<file path="config.mk">
export PLATFORM = asap7
export DESIGN_NAME = clock_ratio_detector_flat
export DESIGN_NICKNAME = d
export VERILOG_FILES = /design/src/rtl/clock_ratio_detector_if.sv /design/src/rtl/clock_ratio_detector.sv /design/src/flat_wrapper.sv
export SDC_FILE = /design/constraint.sdc
export NUM_CORES = 1
export LEC_CHECK = 0
export BUFFER_PORTS_ARGS = -buffer_cell BUFx2_ASAP7_75t_R
export CAP_MARGIN = 20
export CORE_MARGIN = 1
export CORE_UTILIZATION = 30
export CORNER = BC
export CTS_CLUSTER_DIAMETER = 50
export DETAILED_ROUTE_END_ITERATION = 6
export GPL_TIMING_DRIVEN = 0
export PLACE_DENSITY = 0.5
export SLEW_MARGIN = 20
export SYNTH_ARGS = -nofsm -noshare
export SYNTH_HDL_FRONTEND = slang
export SYNTH_SLANG_ARGS = --single-unit
</file>
<file path="constraint.sdc">
# times in ps, capacitances in fF
create_clock -name clk -period 640 [get_ports clk]
set_clock_uncertainty 10 [all_clocks]
set_input_delay 32 -clock clk [delete_from_list [all_inputs] [get_ports clk]]
set_output_delay 32 -clock clk [all_outputs]
set_load 0.5 [all_outputs]
</file>
<file path="src/rtl/clock_ratio_detector_if.sv">
// rtl/clock_ratio_detector_if.sv - clk_in sample input and period/ratio/lock result bundle
interface clock_ratio_detector_if #(
  parameter int CNT_W = 8
);
  logic             clk_in;
  logic [CNT_W-1:0] period_out;
  logic             period_valid;
  logic [CNT_W-1:0] ratio;
  logic             locked;
  logic             err;

  // detector side: samples clk_in, drives the measurement results
  modport master (
    input  clk_in,
    output period_out, period_valid, ratio, locked, err
  );

  // stimulus/consumer side
  modport slave (
    output clk_in,
    input  period_out, period_valid, ratio, locked, err
  );
endinterface

</file>
<file path="src/rtl/clock_ratio_detector.sv">
// rtl/clock_ratio_detector.sv - measures clk_in period in clk cycles and locks onto a stable ratio
module clock_ratio_detector #(
  parameter int CNT_W      = 8,
  parameter int LOCK_COUNT = 4,
  parameter int TOL        = 0
) (
  input  logic                  clk,
  input  logic                  rst,
  clock_ratio_detector_if.master bus
);
  typedef enum logic [1:0] {
    ST_IDLE,
    ST_MEASURE,
    ST_TRACK,
    ST_LOCKED
  } state_t;

  localparam logic [CNT_W-1:0] CNT_MAX = '1;
  localparam logic [CNT_W:0]   TOL_V   = (CNT_W+1)'(TOL);
  localparam logic [4:0]       LOCK_N  = 5'(LOCK_COUNT);

  state_t           state_q, state_d;
  logic             s1, s2, s3;
  logic             rise;
  logic [CNT_W-1:0] cnt_q, cnt_d;
  logic [CNT_W-1:0] ref_q, ref_d;
  logic [CNT_W-1:0] period_q, period_d;
  logic [CNT_W-1:0] ratio_q, ratio_d;
  logic [3:0]       match_q, match_d;
  logic             pv_q, pv_d;
  logic             err_q, err_d;
  logic [CNT_W:0]   diff;
  logic             in_tol;
  logic             lock_hit;
  logic             at_max;

  // two-flop synchronizer plus a history flop for rising-edge detection
  always_ff @(posedge clk) begin
    if (rst) begin
      s1 <= 1'b0;
      s2 <= 1'b0;
      s3 <= 1'b0;
    end else begin
      s1 <= bus.clk_in;
      s2 <= s1;
      s3 <= s2;
    end
  end

  assign rise     = s2 & ~s3;
  assign at_max   = (cnt_q == CNT_MAX);
  // unsigned distance at CNT_W+1 bits so the subtraction can never wrap
  assign diff     = (cnt_q >= ref_q) ? ({1'b0, cnt_q} - {1'b0, ref_q})
                                     : ({1'b0, ref_q} - {1'b0, cnt_q});
  assign in_tol   = (diff <= TOL_V);
  assign lock_hit = (({1'b0, match_q} + 5'd1) == LOCK_N);

  // state and datapath registers
  always_ff @(posedge clk) begin
    if (rst) begin
      state_q  <= ST_IDLE;
      cnt_q    <= '0;
      ref_q    <= '0;
      period_q <= '0;
      ratio_q  <= '0;
      match_q  <= '0;
      pv_q     <= 1'b0;
      err_q    <= 1'b0;
    end else begin
      state_q  <= state_d;
      cnt_q    <= cnt_d;
      ref_q    <= ref_d;
      period_q <= period_d;
      ratio_q  <= ratio_d;
      match_q  <= match_d;
      pv_q     <= pv_d;
      err_q    <= err_d;
    end
  end

  // next-state and next-value logic; a rise always beats the timeout
  always_comb begin
    state_d  = state_q;
    cnt_d    = rise ? CNT_W'(1) : (at_max ? cnt_q : cnt_q + CNT_W'(1));
    ref_d    = ref_q;
    period_d = period_q;
    ratio_d  = ratio_q;
    match_d  = match_q;
    pv_d     = 1'b0;
    err_d    = 1'b0;
    if (state_q == ST_IDLE) begin
      cnt_d = rise ? CNT_W'(1) : '0;
      if (rise) state_d = ST_MEASURE;
    end else if (rise) begin
      pv_d     = 1'b1;
      period_d = cnt_q;
      case (state_q)
        ST_MEASURE: begin
          ref_d   = cnt_q;
          match_d = '0;
          state_d = ST_TRACK;
        end
        ST_TRACK: begin
          if (in_tol) begin
            match_d = match_q + 4'd1;
            if (lock_hit) begin
              state_d = ST_LOCKED;
              ratio_d = ref_q;
            end
          end else begin
            ref_d   = cnt_q;
            match_d = '0;
          end
        end
        default: begin
          if (!in_tol) begin
            err_d   = 1'b1;
            state_d = ST_TRACK;
            ref_d   = cnt_q;
            match_d = '0;
            ratio_d = '0;
          end
        end
      endcase
    end else if (at_max) begin
      err_d   = (state_q == ST_TRACK) || (state_q == ST_LOCKED);
      state_d = ST_IDLE;
      cnt_d   = '0;
      ref_d   = '0;
      match_d = '0;
      ratio_d = '0;
    end
  end

  assign bus.period_out   = period_q;
  assign bus.period_valid = pv_q;
  assign bus.ratio        = ratio_q;
  assign bus.locked       = (state_q == ST_LOCKED);
  assign bus.err          = err_q;
endmodule

</file>
<file path="src/flat_wrapper.sv">
// flat-port wrapper written by rule: the top's interface ports become plain ports
module clock_ratio_detector_flat 
#(
  parameter int CNT_W      = 8,
  parameter int LOCK_COUNT = 4,
  parameter int TOL        = 0
)
  (clk, rst, bus_clk_in, bus_period_out, bus_period_valid, bus_ratio, bus_locked, bus_err);
  clock_ratio_detector_if #(.CNT_W(CNT_W)) bus_i ();
  input  logic clk;
  input  logic rst;
  input wire logic [$bits(bus_i.clk_in)-1:0] bus_clk_in;
  output wire logic [$bits(bus_i.period_out)-1:0] bus_period_out;
  output wire logic [$bits(bus_i.period_valid)-1:0] bus_period_valid;
  output wire logic [$bits(bus_i.ratio)-1:0] bus_ratio;
  output wire logic [$bits(bus_i.locked)-1:0] bus_locked;
  output wire logic [$bits(bus_i.err)-1:0] bus_err;
  assign bus_i.clk_in = bus_clk_in;
  assign bus_period_out = bus_i.period_out;
  assign bus_period_valid = bus_i.period_valid;
  assign bus_ratio = bus_i.ratio;
  assign bus_locked = bus_i.locked;
  assign bus_err = bus_i.err;
  clock_ratio_detector #(.CNT_W(CNT_W), .LOCK_COUNT(LOCK_COUNT), .TOL(TOL)) u_core (.clk(clk), .rst(rst), .bus(bus_i));
endmodule
</file>
# After elaboration in Yosys (flattened, before gate mapping)
# Index checks and enable logic that the tools add are counted.
[word_totals] ff_bits=43 wordCells=79 rom_bits=0 output_inout_bits=19 latch_bits=0 mem_bits_rw=0 mem_count=0 in_bits=3
[classes] bitwise_logic=3 reduce_logical=10 addsub=5 div=0 mul=0 n_mux=33 eq_ne=15 n_lt_le_gt_ge=2 shifts=0
[ops] op="$mux 8" count=12
[ops] op="$sub 8x8->9" count=2
[ops] op="$mux 4" count=4
[ops] op="$pmux 8 s2" count=1
[ops] op="$mux 2" count=7
[ops] op="$ne 3x3->1 const B" count=4
[ops] op="$ne 4x4->1 const B" count=3
[ops] op="$le 9x1->1 const B" count=1
[ops] op="$mux 9" count=1
[ops] op="$add 8x1->8 const B" count=1
[ops] op="$eq 8x8->1 const B" count=1
[ops] op="$ge 8x8->1" count=1
[ops] op="$pmux 4 s2" count=1
[ops] op="$mux 1" count=6
[ops] op="$reduce_and 3->1" count=2
[ops] op="$reduce_and 6->1" count=1
[ops] op="$add 4x1->5 const B" count=1
[ops] op="$eq 5x3->1 const B" count=1
[ops] op="$ne 5x5->1 const B" count=1
[ops] op="$reduce_and 5->1" count=1
[ops] op="$add 4x1->4 const B" count=1
[ops] op="$eq 2x2->1 const B" count=2
[ops] op="$pmux 2 s2" count=1
[ops] op="$reduce_or 2->1" count=2
[ops] op="other kinds (9)" count=10

# Logic depth before layout (Yosys ltp)
# Gate-level depths: netlist of run 1.
[depth] ltp_word=7 depth_mapped=8 depth_no_buf=6

# Worst setup path before layout of run 1
# No wires, ideal clock.
[synth_timing] path_kind="reg2reg" start="register u_core.cnt_q[2]" end="register u_core.ratio_q[1], in the netlist u_core.bus.ratio[1]" path_stages_with_launch=9 setup_time_ps=7.4 synth_period_minus_slack_ps=251.5 setup_slack_ps=388.5 path_buffers=2 t_required_ps=622.6 arrival_time_ps=234.0 path_cell_list="DFFHQNx1 BUFx6f OR4x2 OR5x1 AO221x1 OA211x2 BUFx6f AND3x1 AO21x2"
[synth_via] elab_chain_cells=5 word_cells_on_any_way=10 cone_classes="2 x add/sub; 2 x order compare; 3 x eq/ne; 1 x mux; 2 x reduce/logical"
[synth_rtl] item="from (decl)" line_no="clock_ratio_detector.sv:25" source="logic [CNT_W-1:0] cnt_q, cnt_d;"
[synth_rtl] item="from (signal assigned)" line_no="clock_ratio_detector.sv:71" source="cnt_q <= cnt_d;"
[synth_rtl] item="$sub 8x8->9, or another cell as far along" line_no="clock_ratio_detector.sv:54" source=": ({1'b0, ref_q} - {1'b0, cnt_q});"
[synth_rtl] item="$mux 9" line_no="clock_ratio_detector.sv:53" source="assign diff = (cnt_q >= ref_q) ? ({1'b0, cnt_q} - {1'b0, ref_q})"
[synth_rtl] item="$le 9x1->1" line_no="clock_ratio_detector.sv:55" source="assign in_tol = (diff <= TOL_V);"
[synth_rtl] item="$ne 3x3->1 (no line)"
[synth_rtl] item="$reduce_and 6->1 (no line) (*)"
[synth_rtl] item="to (signal assigned)" line_no="clock_ratio_detector.sv:74" source="ratio_q <= ratio_d;"
[synth_rtl] item="to (decl)" line_no="clock_ratio_detector.sv:28" source="logic [CNT_W-1:0] ratio_q, ratio_d;"
# Every way passes the cells marked *; elsewhere a longest branch is shown, timed or not.
# A chain may end at the register's enable or synchronous reset.

# Worst setup path in the final report of run 1
[layout_timing] start="register u_core.cnt_q[0]" end="register u_core.ref_q[5]"
[layout_via] elab_chain_cells=5 word_cells_on_any_way=9 cone_classes="2 x add/sub; 2 x order compare; 2 x eq/ne; 1 x mux; 2 x reduce/logical"
[layout_rtl] item="$sub 8x8->9, or another cell as far along" line_no="clock_ratio_detector.sv:54"
[layout_rtl] item="$mux 9" line_no="clock_ratio_detector.sv:53"
[layout_rtl] item="$le 9x1->1" line_no="clock_ratio_detector.sv:55"
[layout_rtl] item="$ne 3x3->1 (no line)"
[layout_rtl] item="$reduce_and 3->1 (no line) (*)"
[layout_rtl] item="to (signal assigned)" line_no="clock_ratio_detector.sv:72" source="ref_q <= ref_d;"
[layout_rtl] item="to (decl)" line_no="clock_ratio_detector.sv:26" source="logic [CNT_W-1:0] ref_q, ref_d;"
# Marks and branches as above.

==> impl_metrics.env, run 1 <==
export IMPL_status="finished, final reports clean"
export IMPL_setup_violations=0
export IMPL_wl_m2_um=223
export IMPL_slowest_delay_ps=49
export IMPL_hp_start="bus_clk_in"
export IMPL_period_share=0.424
export IMPL_die_area_sq_um=142
export IMPL_synth_top_area_frac=0.424
export IMPL_numCtsBuffers=5
export IMPL_tns_ps=0
export IMPL_wl_m3_um=218
export IMPL_r2r_start="u_core.cnt_q[0]"
export IMPL_whs_ps=2.86
export IMPL_cp_top_family="simple AND/OR/NAND/NOR gates"
export IMPL_fin_area_sq_um=33.9
export IMPL_hold_path_class="in -> reg"
export IMPL_rows=36
export IMPL_yosys_warnings=1
export IMPL_finalHoldViolCount=0
export IMPL_slowest_stage="OR5x1"
export IMPL_grt_max_degree=13
export IMPL_synth_flop_cell="DFFHQNx1"
export IMPL_path_buf_inv=1
export IMPL_ys_ff_latch=43
export IMPL_cp_max_fo=8
export IMPL_finalNetCount=259
export IMPL_cts_num_sinks=43
export IMPL_fmax_mhz=3690
export IMPL_multi_input_area_sq_um=14.5
export IMPL_endpoint_kind="register"
export IMPL_synthTopCellsByArea="DFFHQNx1, AND3x1, XNOR2x2"
export IMPL_htree_levels=2
export IMPL_startpoint_type="register"
export IMPL_syn_area_sq_um=29.6
export IMPL_grt_overflow_total=0
export IMPL_grt_pass1_wl_um=800
export IMPL_crit_type="reg -> reg"
export IMPL_coreArea_sq_um=96.1
export IMPL_regArea_sq_um=12.5
export IMPL_hold_depth=3
export IMPL_port_buffers=20
export IMPL_drtIter0Drc=42
export IMPL_worst_slew_pin_slew_ps=49.9
export IMPL_ir_worst_vdd_mv=0.959
export IMPL_gp_congestion=0.522
export IMPL_tritoncts="done"
export IMPL_ant_nets=0
export IMPL_diodes=0
export IMPL_relSlewSlack=0.844
export IMPL_grt_setup_unrepaired="false"
export IMPL_path_clk_slew_ps=27
export IMPL_fin_crit_ps=271
export IMPL_total_leakage_power_nw=21.5
export IMPL_initial_core_util=0.308
export IMPL_die_h_um=11.9
export IMPL_route_detailed_drc=0
export IMPL_ys_types=29
export IMPL_place_hpwl_um=371
export IMPL_final_max_slew_viol_count=0
export IMPL_cts_resized_gates=0
export IMPL_p_per_area_nw_per_um2=4810
export IMPL_insertion_delay_ps=39
export IMPL_cts_root_buf="BUFx2"
export IMPL_fill_cells=500
export IMPL_syn_inst=228
export IMPL_place_area_sq_um=33.1
export IMPL_wl_m4_um=34
export IMPL_via_per_inst=5.74
export IMPL_cp_depth=7
export IMPL_drive_above_1_share=0.331
export IMPL_grt_pass1_vias=1800
export IMPL_required_ps=658
export IMPL_synth_fp_nets=231
export IMPL_synth_commonest_cells="DFFHQNx1, INVx1, AND3x1"
export IMPL_crit_start="u_core.cnt_q[0]"
export IMPL_synth_most_common_cell="DFFHQNx1"
export IMPL_synthToLayoutAreaGrowth_pct=14.5
export IMPL_async_reset_ff_frac=0
export IMPL_dieWidth_um=11.9
export IMPL_drv_cap=0
export IMPL_first_pass_iters=2
export IMPL_clock_path_buffers=2
export IMPL_arrival_ps=290
export IMPL_track_usage=0.0441
export IMPL_fin_util=0.353
export IMPL_num_vias=1890
export IMPL_crit_path_cell_trace="BUFx4f > OR4x2 > OR5x1 > AO22x1 > AO21x1 > OR3x1 > AOI21x1"
export IMPL_routed_wirelength_um=486
export IMPL_reg2reg_depth=7
export IMPL_boundaryPins=22
export IMPL_yosys_area_top_type="DFFHQNx1"
export IMPL_yosysSeqAreaShare=0.424
export IMPL_post_drt_wl_per_cell_um=1.48
export IMPL_p_total_mw=0.163
export IMPL_avgSynthCellArea_sq_um=0.130
## cell usage in the layout (no fill, tap or decap), types with 4 or more instances in the layout
cell,netlist,routed
BUFx2,10,37
OR2x2,11,11
NAND2x1,10,10
INVx1,28,28
AO32x1,4,4
NOR2x1,14,14
AOI21x1,9,9
DFFHQNx1,43,43
AND2x2,7,7
OR3x1,12,12
AND3x1,21,21
AO21x2,8,8
XNOR2x2,8,8
AO21x1,13,13
OAI22x1,8,8
## area by class of cell
| class | instances | share of cell area |
|---|---|---|
| buffer | 14 | 0.0379 |
| tap | 72 | 0.0620 |
| multi-input combinational | 142 | 0.427 |
| clock buffer | 8 | 0.0198 |
| timing repair buffer | 21 | 0.0452 |
| inverter | 29 | 0.0379 |
| sequential | 43 | 0.370 |
## report_power, final
group	switching [mW]	internal, mW
registers	0.000388	0.101
clock network	0.0321	0.0201
logic	0.00573	0.00340
## worst register-to-register path: stages (launching register included)
cell	delay [ps]
DFFHQNx1	40
BUFx4f	20
OR4x2	36
OR5x1	50
AO22x1	34
AO21x1	33
OR3x1	29
AOI21x1	9
## cell families after synthesis
| family | after synthesis | synth area share |
|---|---|---|
| DFF | 43 | 0.424 |
| buffers and inverters | 43 | 0.0867 |
| and+or+nand+nor | 84 | 0.255 |
| AOI/OAI and AO/OA | 49 | 0.186 |
| xor gates and xnor gates | 9 | 0.0488 |
## registers in the layout (all words and copies together), names as in the netlist
name	count
u_core.bus.err	1
u_core.bus.period_out	8
u_core.bus.period_valid	1
u_core.bus.ratio	8
u_core.cnt_q	8
u_core.match_q	4
u_core.ref_q	8
u_core.s1	1
u_core.s2	1
u_core.s3	1
u_core.state_q	2
## layer usage
layer  share of wire  track usage  vias up
M1                 -            -      817
M3              0.45       0.0821       60
M4             0.070       0.0198       12
M6                 0            0        0
M5             0.021       0.0104        0
M2              0.46        0.104     1001
M7                 0            0        -
## worst paths after layout
path                                         to  slack (ps)
worst min register to register        u_core.s2          24
worst min-delay path                  u_core.s1           3
worst max register to register  u_core.ref_q[5]         369
worst max-delay path            u_core.ref_q[5]         369
## per-stage QoR
| stage | setup WS (ps) | instances |
|---|---|---|
| CTS | 371 | 329 |
| detailed placement | 374 | 320 |
| floorplan | 389 | 228 |
| finish | 369 | 329 |
| global route | 364 | 329 |
| global placement | 373 | 320 |
## timing repair
| item | in CTS | in global routing |
|---|---|---|
| hold buffers | 1 | 0 |
| endpoints found under the hold margin | 1 | 0 |
| setup buffers | 0 | 0 |
(Power assumes the default switching activity.)
==> inputs of run 2 (changes only) <==
- PLACE_DENSITY: 0.5 -> 0.52
- clock period: 640 -> 235 ps (I/O delays scaled with it)
==> impl_metrics.env, run 2 (synthesis gave the netlist of run 1 again) <==
export IMPL_status="finished, final reports clean"
export IMPL_fill_cells=498
export IMPL_die_area_sq_um=142
export IMPL_crit_type="reg -> reg"
export IMPL_most_common_layout_cells="DFFHQNx1, BUFx2, INVx1, AND3x1, NOR2x1"
export IMPL_slowest_stage="DFFHQNx2"
export IMPL_total_leakage_power_nw=22.7
export IMPL_multi_input_area_sq_um=14.6
export IMPL_port_buffers=20
export IMPL_route_detailed_drc=0
export IMPL_p_total_mw=0.515
export IMPL_diodes=0
export IMPL_gp_congestion=0.552
export IMPL_ant_nets=0
export IMPL_reg2reg_slack_ps=2
export IMPL_finalHoldViolCount=0
export IMPL_dieWidth_um=11.9
export IMPL_period_share=0.990
export IMPL_fin_crit_ps=233
export IMPL_hp_start="bus_clk_in"
export IMPL_path_clk_slew_ps=29
export IMPL_cts_root_buf="BUFx2"
export IMPL_arrival_ps=255
export IMPL_hold_path_class="in -> reg"
export IMPL_htree_levels=2
export IMPL_fmax_mhz=4300
export IMPL_crit_path_cell_trace="OR4x2 > OR5x1 > AO221x1 > BUFx3 > AND2x4 > OAI21x1 > AO21x2"
export IMPL_relSlewSlack=0.850
export IMPL_track_usage=0.0454
export IMPL_grt_setup_unrepaired="true"
export IMPL_required_ps=258
export IMPL_die_h_um=11.9
export IMPL_r2r_start="u_core.cnt_q[3]"
export IMPL_numCtsBuffers=5
export IMPL_whs_ps=5.44
export IMPL_final_common_cell="DFFHQNx1"
export IMPL_r2r_end="u_core.bus.ratio[2]"
export IMPL_regArea_sq_um=12.6
export IMPL_cp_top_family="simple AND/OR/NAND/NOR gates"
export IMPL_synthToLayoutAreaGrowth_pct=18.2
export IMPL_worst_slew_pin_slew_ps=47.9
export IMPL_first_pass_iters=4
export IMPL_grt_max_degree=14
export IMPL_post_drt_wl_per_cell_um=1.47
export IMPL_place_hpwl_um=362
export IMPL_rows=36
export IMPL_initial_core_util=0.308
export IMPL_drive_above_1_share=0.365
export IMPL_clock_path_buffers=2
export IMPL_cp_max_fo=8
export IMPL_grt_pass1_vias=1767
export IMPL_path_buf_inv=1
export IMPL_tritoncts="done"
export IMPL_grt_overflow_total=0
export IMPL_min_delay_worst_endpoint="u_core.s1"
export IMPL_num_vias=1918
export IMPL_cts_num_sinks=43
export IMPL_grt_pass1_wl_um=827
export IMPL_setup_violations=0
export IMPL_reg2reg_depth=7
export IMPL_via_per_inst=5.67
export IMPL_startpoint_type="register"
export IMPL_routed_wirelength_um=496
export IMPL_finalNetCount=268
export IMPL_insertion_delay_ps=40
export IMPL_hold_depth=5
export IMPL_drtIter0Drc=41
export IMPL_coreArea_sq_um=96.1
export IMPL_drv_cap=0
export IMPL_p_per_area_nw_per_um2=14700
export IMPL_slowest_delay_ps=47
export IMPL_final_max_slew_viol_count=0
export IMPL_ir_worst_vdd_mv=3.58
export IMPL_endpoint_kind="register"
export IMPL_boundaryPins=22
==> run 2: worst max-delay path by stage <==
stage / startpoint / end / slack (ps) / cells after the start
2_1_floorplan: u_core.cnt_q[1] / u_core.bus.ratio[1] / -11 / 8
3_3_place_gp: u_core.cnt_q[1] / u_core.bus.ratio[2] / -26 / 8
3_5_place_dp: u_core.cnt_q[1] / u_core.bus.ratio[1] / -25 / 8
4_1_cts: u_core.cnt_q[2] / u_core.bus.ratio[1] / 0.4 / 7
5_1_grt: u_core.cnt_q[3] / u_core.bus.ratio[7] / -4 / 7
6_report: u_core.cnt_q[3] / u_core.bus.ratio[2] / 2 / 7
==> run 2: layout make-up <==
type,count,area share
inverter,29,0.0367
buffer,10,0.0209
timing repair buffer,34,0.0751
tap,72,0.0601
multi-input combinational,142,0.417
sequential,43,0.359
clock buffer,8,0.0317
==> run 2: worst min-delay path, stage by stage <==
cell	delay (ps)
BUFx2	10
BUFx2	12
BUFx2	12
AND2x2	12
BUFx2	12
==> run 2: stage by stage <==
step                instances   util  setup TNS (ps)  setup WS, ps  instance area (sq um)
finish                    338  0.364               0          2.44                   35.0
detailed placement        320  0.345            -412         -25.3                   33.2
floorplan                 228      -            -145         -10.9                   29.6
global placement          320  0.345            -417         -26.0                   33.2
CTS                       340  0.367               0         0.442                   35.3
global route              338  0.364           -11.0         -3.51                   35.0
==> run 2: per-layer routing <==
metal / part of all wire / routed length, um / vias to the layer above / track usage
M1: - / - / 835 / -
M3: 0.44 / 216 / 60 / 0.0812
M4: 0.065 / 32 / 10 / 0.0175
M5: 0.014 / 7 / 0 / 0.00953
M6: 0 / 0 / 0 / 0
M7: 0 / 0 / - / 0
M2: 0.48 / 240 / 1013 / 0.114
==> run 2: report_power, final <==
| part | internal, mW | switching [mW] | total [mW] |
|---|---|---|---|
| registers | 0.276 | 0.00123 | 0.277 |
| logic | 0.0105 | 0.0159 | 0.0264 |
| clock network | 0.120 | 0.0914 | 0.211 |
==> run 2: what timing repair did <==
item,4_1_cts,5_1_grt
pin swaps,3,10
hold buffers,4,0
endpoints found under the setup margin,20,16
setup buffers,9,1
resized for setup,3,1
hold endpoints to repair,2,0
==> inputs of run 3 (changes only) <==
--- a/config.mk
+++ b/config.mk
@@ -15,3 +15,3 @@
 export GPL_TIMING_DRIVEN = 0
-export PLACE_DENSITY = 0.52
+export PLACE_DENSITY = 0.5
 export SLEW_MARGIN = 20
==> constraint.sdc (replaced) <==
# times in ps, capacitances in fF
create_clock -name clk -period 240 [get_ports clk]
set_clock_uncertainty 10 [all_clocks]
set_input_delay 72 -clock clk [delete_from_list [all_inputs] [get_ports clk]]
set_output_delay 72 -clock clk [all_outputs]
set_load 0.5 [all_outputs]
==> impl_metrics.env, run 3 (synthesis gave the netlist of run 1 again) <==
export IMPL_status="finished, final reports clean"
export IMPL_p_int_mw=0.346
export IMPL_busiest_layer="M2"
export IMPL_p_per_area_nw_per_um2=13200
export IMPL_gp_congestion=0.540
export IMPL_ir_worst_vdd_mv=2.87
export IMPL_regArea_sq_um=12.6
export IMPL_fmax_mhz=4180
export IMPL_cts_root_buf="BUFx2"
export IMPL_drv_cap=0
export IMPL_final_common_cell="DFFHQNx1"
export IMPL_finalNetCount=262
export IMPL_reg2reg_slack_ps=0.5
export IMPL_finalNonFillerCells=332
export IMPL_crit_path_cell_trace="OR4x2 > OR5x1 > AO221x1 > OA211x2 > AND3x1 > AO21x2"
export IMPL_tritoncts="done"
export IMPL_via_per_inst=5.74
export IMPL_port_buffers=20
export IMPL_path_clk_slew_ps=29
export IMPL_routed_wirelength_um=515
export IMPL_r2r_end="u_core.bus.ratio[2]"
export IMPL_route_detailed_drc=0
export IMPL_place_hpwl_um=370
export IMPL_use_m2=0.123
export IMPL_period_share=0.998
export IMPL_slowest_delay_ps=47
export IMPL_first_pass_iters=2
export IMPL_layout_setup_ws_ps=0.490
export IMPL_min_delay_worst_endpoint="u_core.s2"
export IMPL_worst_slew_pin_slew_ps=49.9
export IMPL_synthToLayoutAreaGrowth_pct=15.2
export IMPL_comb_power_share=0.054
export IMPL_die_area_sq_um=142
export IMPL_drtIter0Drc=42
export IMPL_cp_top_family="simple AND/OR/NAND/NOR gates"
export IMPL_clock_path_buffers=2
export IMPL_startpoint_type="register"
export IMPL_grt_overflow_total=0
export IMPL_hold_path_class="reg -> reg"
export IMPL_drive_above_1_share=0.350
export IMPL_track_usage=0.0473
export IMPL_die_h_um=11.9
export IMPL_slowest_stage="DFFHQNx2"
export IMPL_htree_levels=2
export IMPL_endpoint_kind="register"
export IMPL_hp_start="u_core.s1"
export IMPL_cp_max_fo=8
export IMPL_post_drt_wl_per_cell_um=1.55
export IMPL_boundaryPins=22
export IMPL_p_sw_mw=0.103
export IMPL_required_ps=270
export IMPL_setup_violations=0
export IMPL_insertion_delay_ps=40
export IMPL_use_m4=0.0210
export IMPL_numCtsBuffers=5
export IMPL_dp_slack_ps=-19.5
export IMPL_seq_power_share=0.604
export IMPL_crit_type="reg -> reg"
export IMPL_finalHoldViolCount=0
export IMPL_reg2reg_depth=6
export IMPL_cts_num_sinks=43
export IMPL_path_buf_inv=0
export IMPL_total_leakage_power_nw=21.8
export IMPL_grt_max_degree=13
export IMPL_ant_nets=0
export IMPL_relSlewSlack=0.844
export IMPL_multi_input_area_sq_um=14.5
export IMPL_grt_use_m3=0.0804
export IMPL_most_common_layout_cells="DFFHQNx1, BUFx2, INVx1, AND3x1, NOR2x1"
export IMPL_fin_crit_ps=240
export IMPL_hold_depth=1
export IMPL_final_max_slew_viol_count=0
export IMPL_r2r_start="u_core.cnt_q[3]"
export IMPL_power_share_clock=0.343
export IMPL_num_vias=1906
export IMPL_switching_share=0.230
export IMPL_grt_pass1_wl_um=849
export IMPL_tns_ps=0
export IMPL_arrival_ps=270
export IMPL_grt_pass1_vias=1778
export IMPL_p_total_mw=0.449
export IMPL_initial_core_util=0.308
export IMPL_coreArea_sq_um=96.1
export IMPL_rows=36
export IMPL_diodes=0
export IMPL_grt_setup_unrepaired="true"
export IMPL_dieWidth_um=11.9
export IMPL_dp_cells=320
export IMPL_fill_cells=494
-- run 3: cell types whose count changed in the layout (fill, tap and decap cells not counted), sizes merged --
cell and delta:
BUF -6
-- run 3: repair_timing --
item	4_1_cts	5_1_grt
endpoints found under the setup margin	19	16
pin swaps	3	13
hold buffers	0	0
gates resized for setup	3	0
setup buffers	7	1
-- run 3: per-layer routing --
metal | up-vias | routed length [um]
M7 | - | 0
M6 | 0 | 0
M5 | 0 | 8
M4 | 8 | 39
M3 | 56 | 217
M2 | 1019 | 250
M1 | 823 | -
-- run 3: worst max path at each step --
stage	start	cells past startpoint	slack, ps	end
final	u_core.cnt_q[3]	6	0.5	u_core.bus.ratio[2]
after global routing	u_core.cnt_q[3]	6	-4	u_core.bus.ratio[0]
after CTS	u_core.cnt_q[2]	7	-3	u_core.bus.ratio[7]
after detailed placement	u_core.cnt_q[1]	8	-20	u_core.bus.ratio[3]
after global placement	u_core.cnt_q[1]	8	-20	u_core.bus.ratio[2]
after floorplan	u_core.cnt_q[1]	8	-6	u_core.bus.ratio[1]
-- run 3: area by class of cell --
| type | instances | area share |
|---|---|---|
| multi-input cells | 142 | 0.426 |
| flip-flops and latches | 43 | 0.368 |
| repair buffers | 28 | 0.0633 |
| well taps | 72 | 0.0616 |
| inverters | 29 | 0.0377 |
| clock buffers | 8 | 0.0218 |
| plain buffers | 10 | 0.0214 |
-- run 3: through the flow --
step	hold WS [ps]	instance area (sq um)	utilization
after detailed placement	23.3	33.2	0.345
final	24.3	34.1	0.355
after global placement	23.1	33.2	0.345
after CTS	24.6	34.4	0.358
after global routing	26.7	34.1	0.355
after floorplan	22.8	29.6	-
-- run 3: power groups by stage --
| stage | sequential, mW | combinational (mW) | clock (mW) |
|---|---|---|---|
| floorplan | 0.282 | 0.0211 | 0 |
| global placement | 0.282 | 0.0243 | 0 |
| detailed placement | 0.282 | 0.0243 | 0 |
| CTS | 0.271 | 0.0254 | 0.157 |
| global route | 0.272 | 0.0255 | 0.165 |
| finish | 0.271 | 0.0241 | 0.154 |
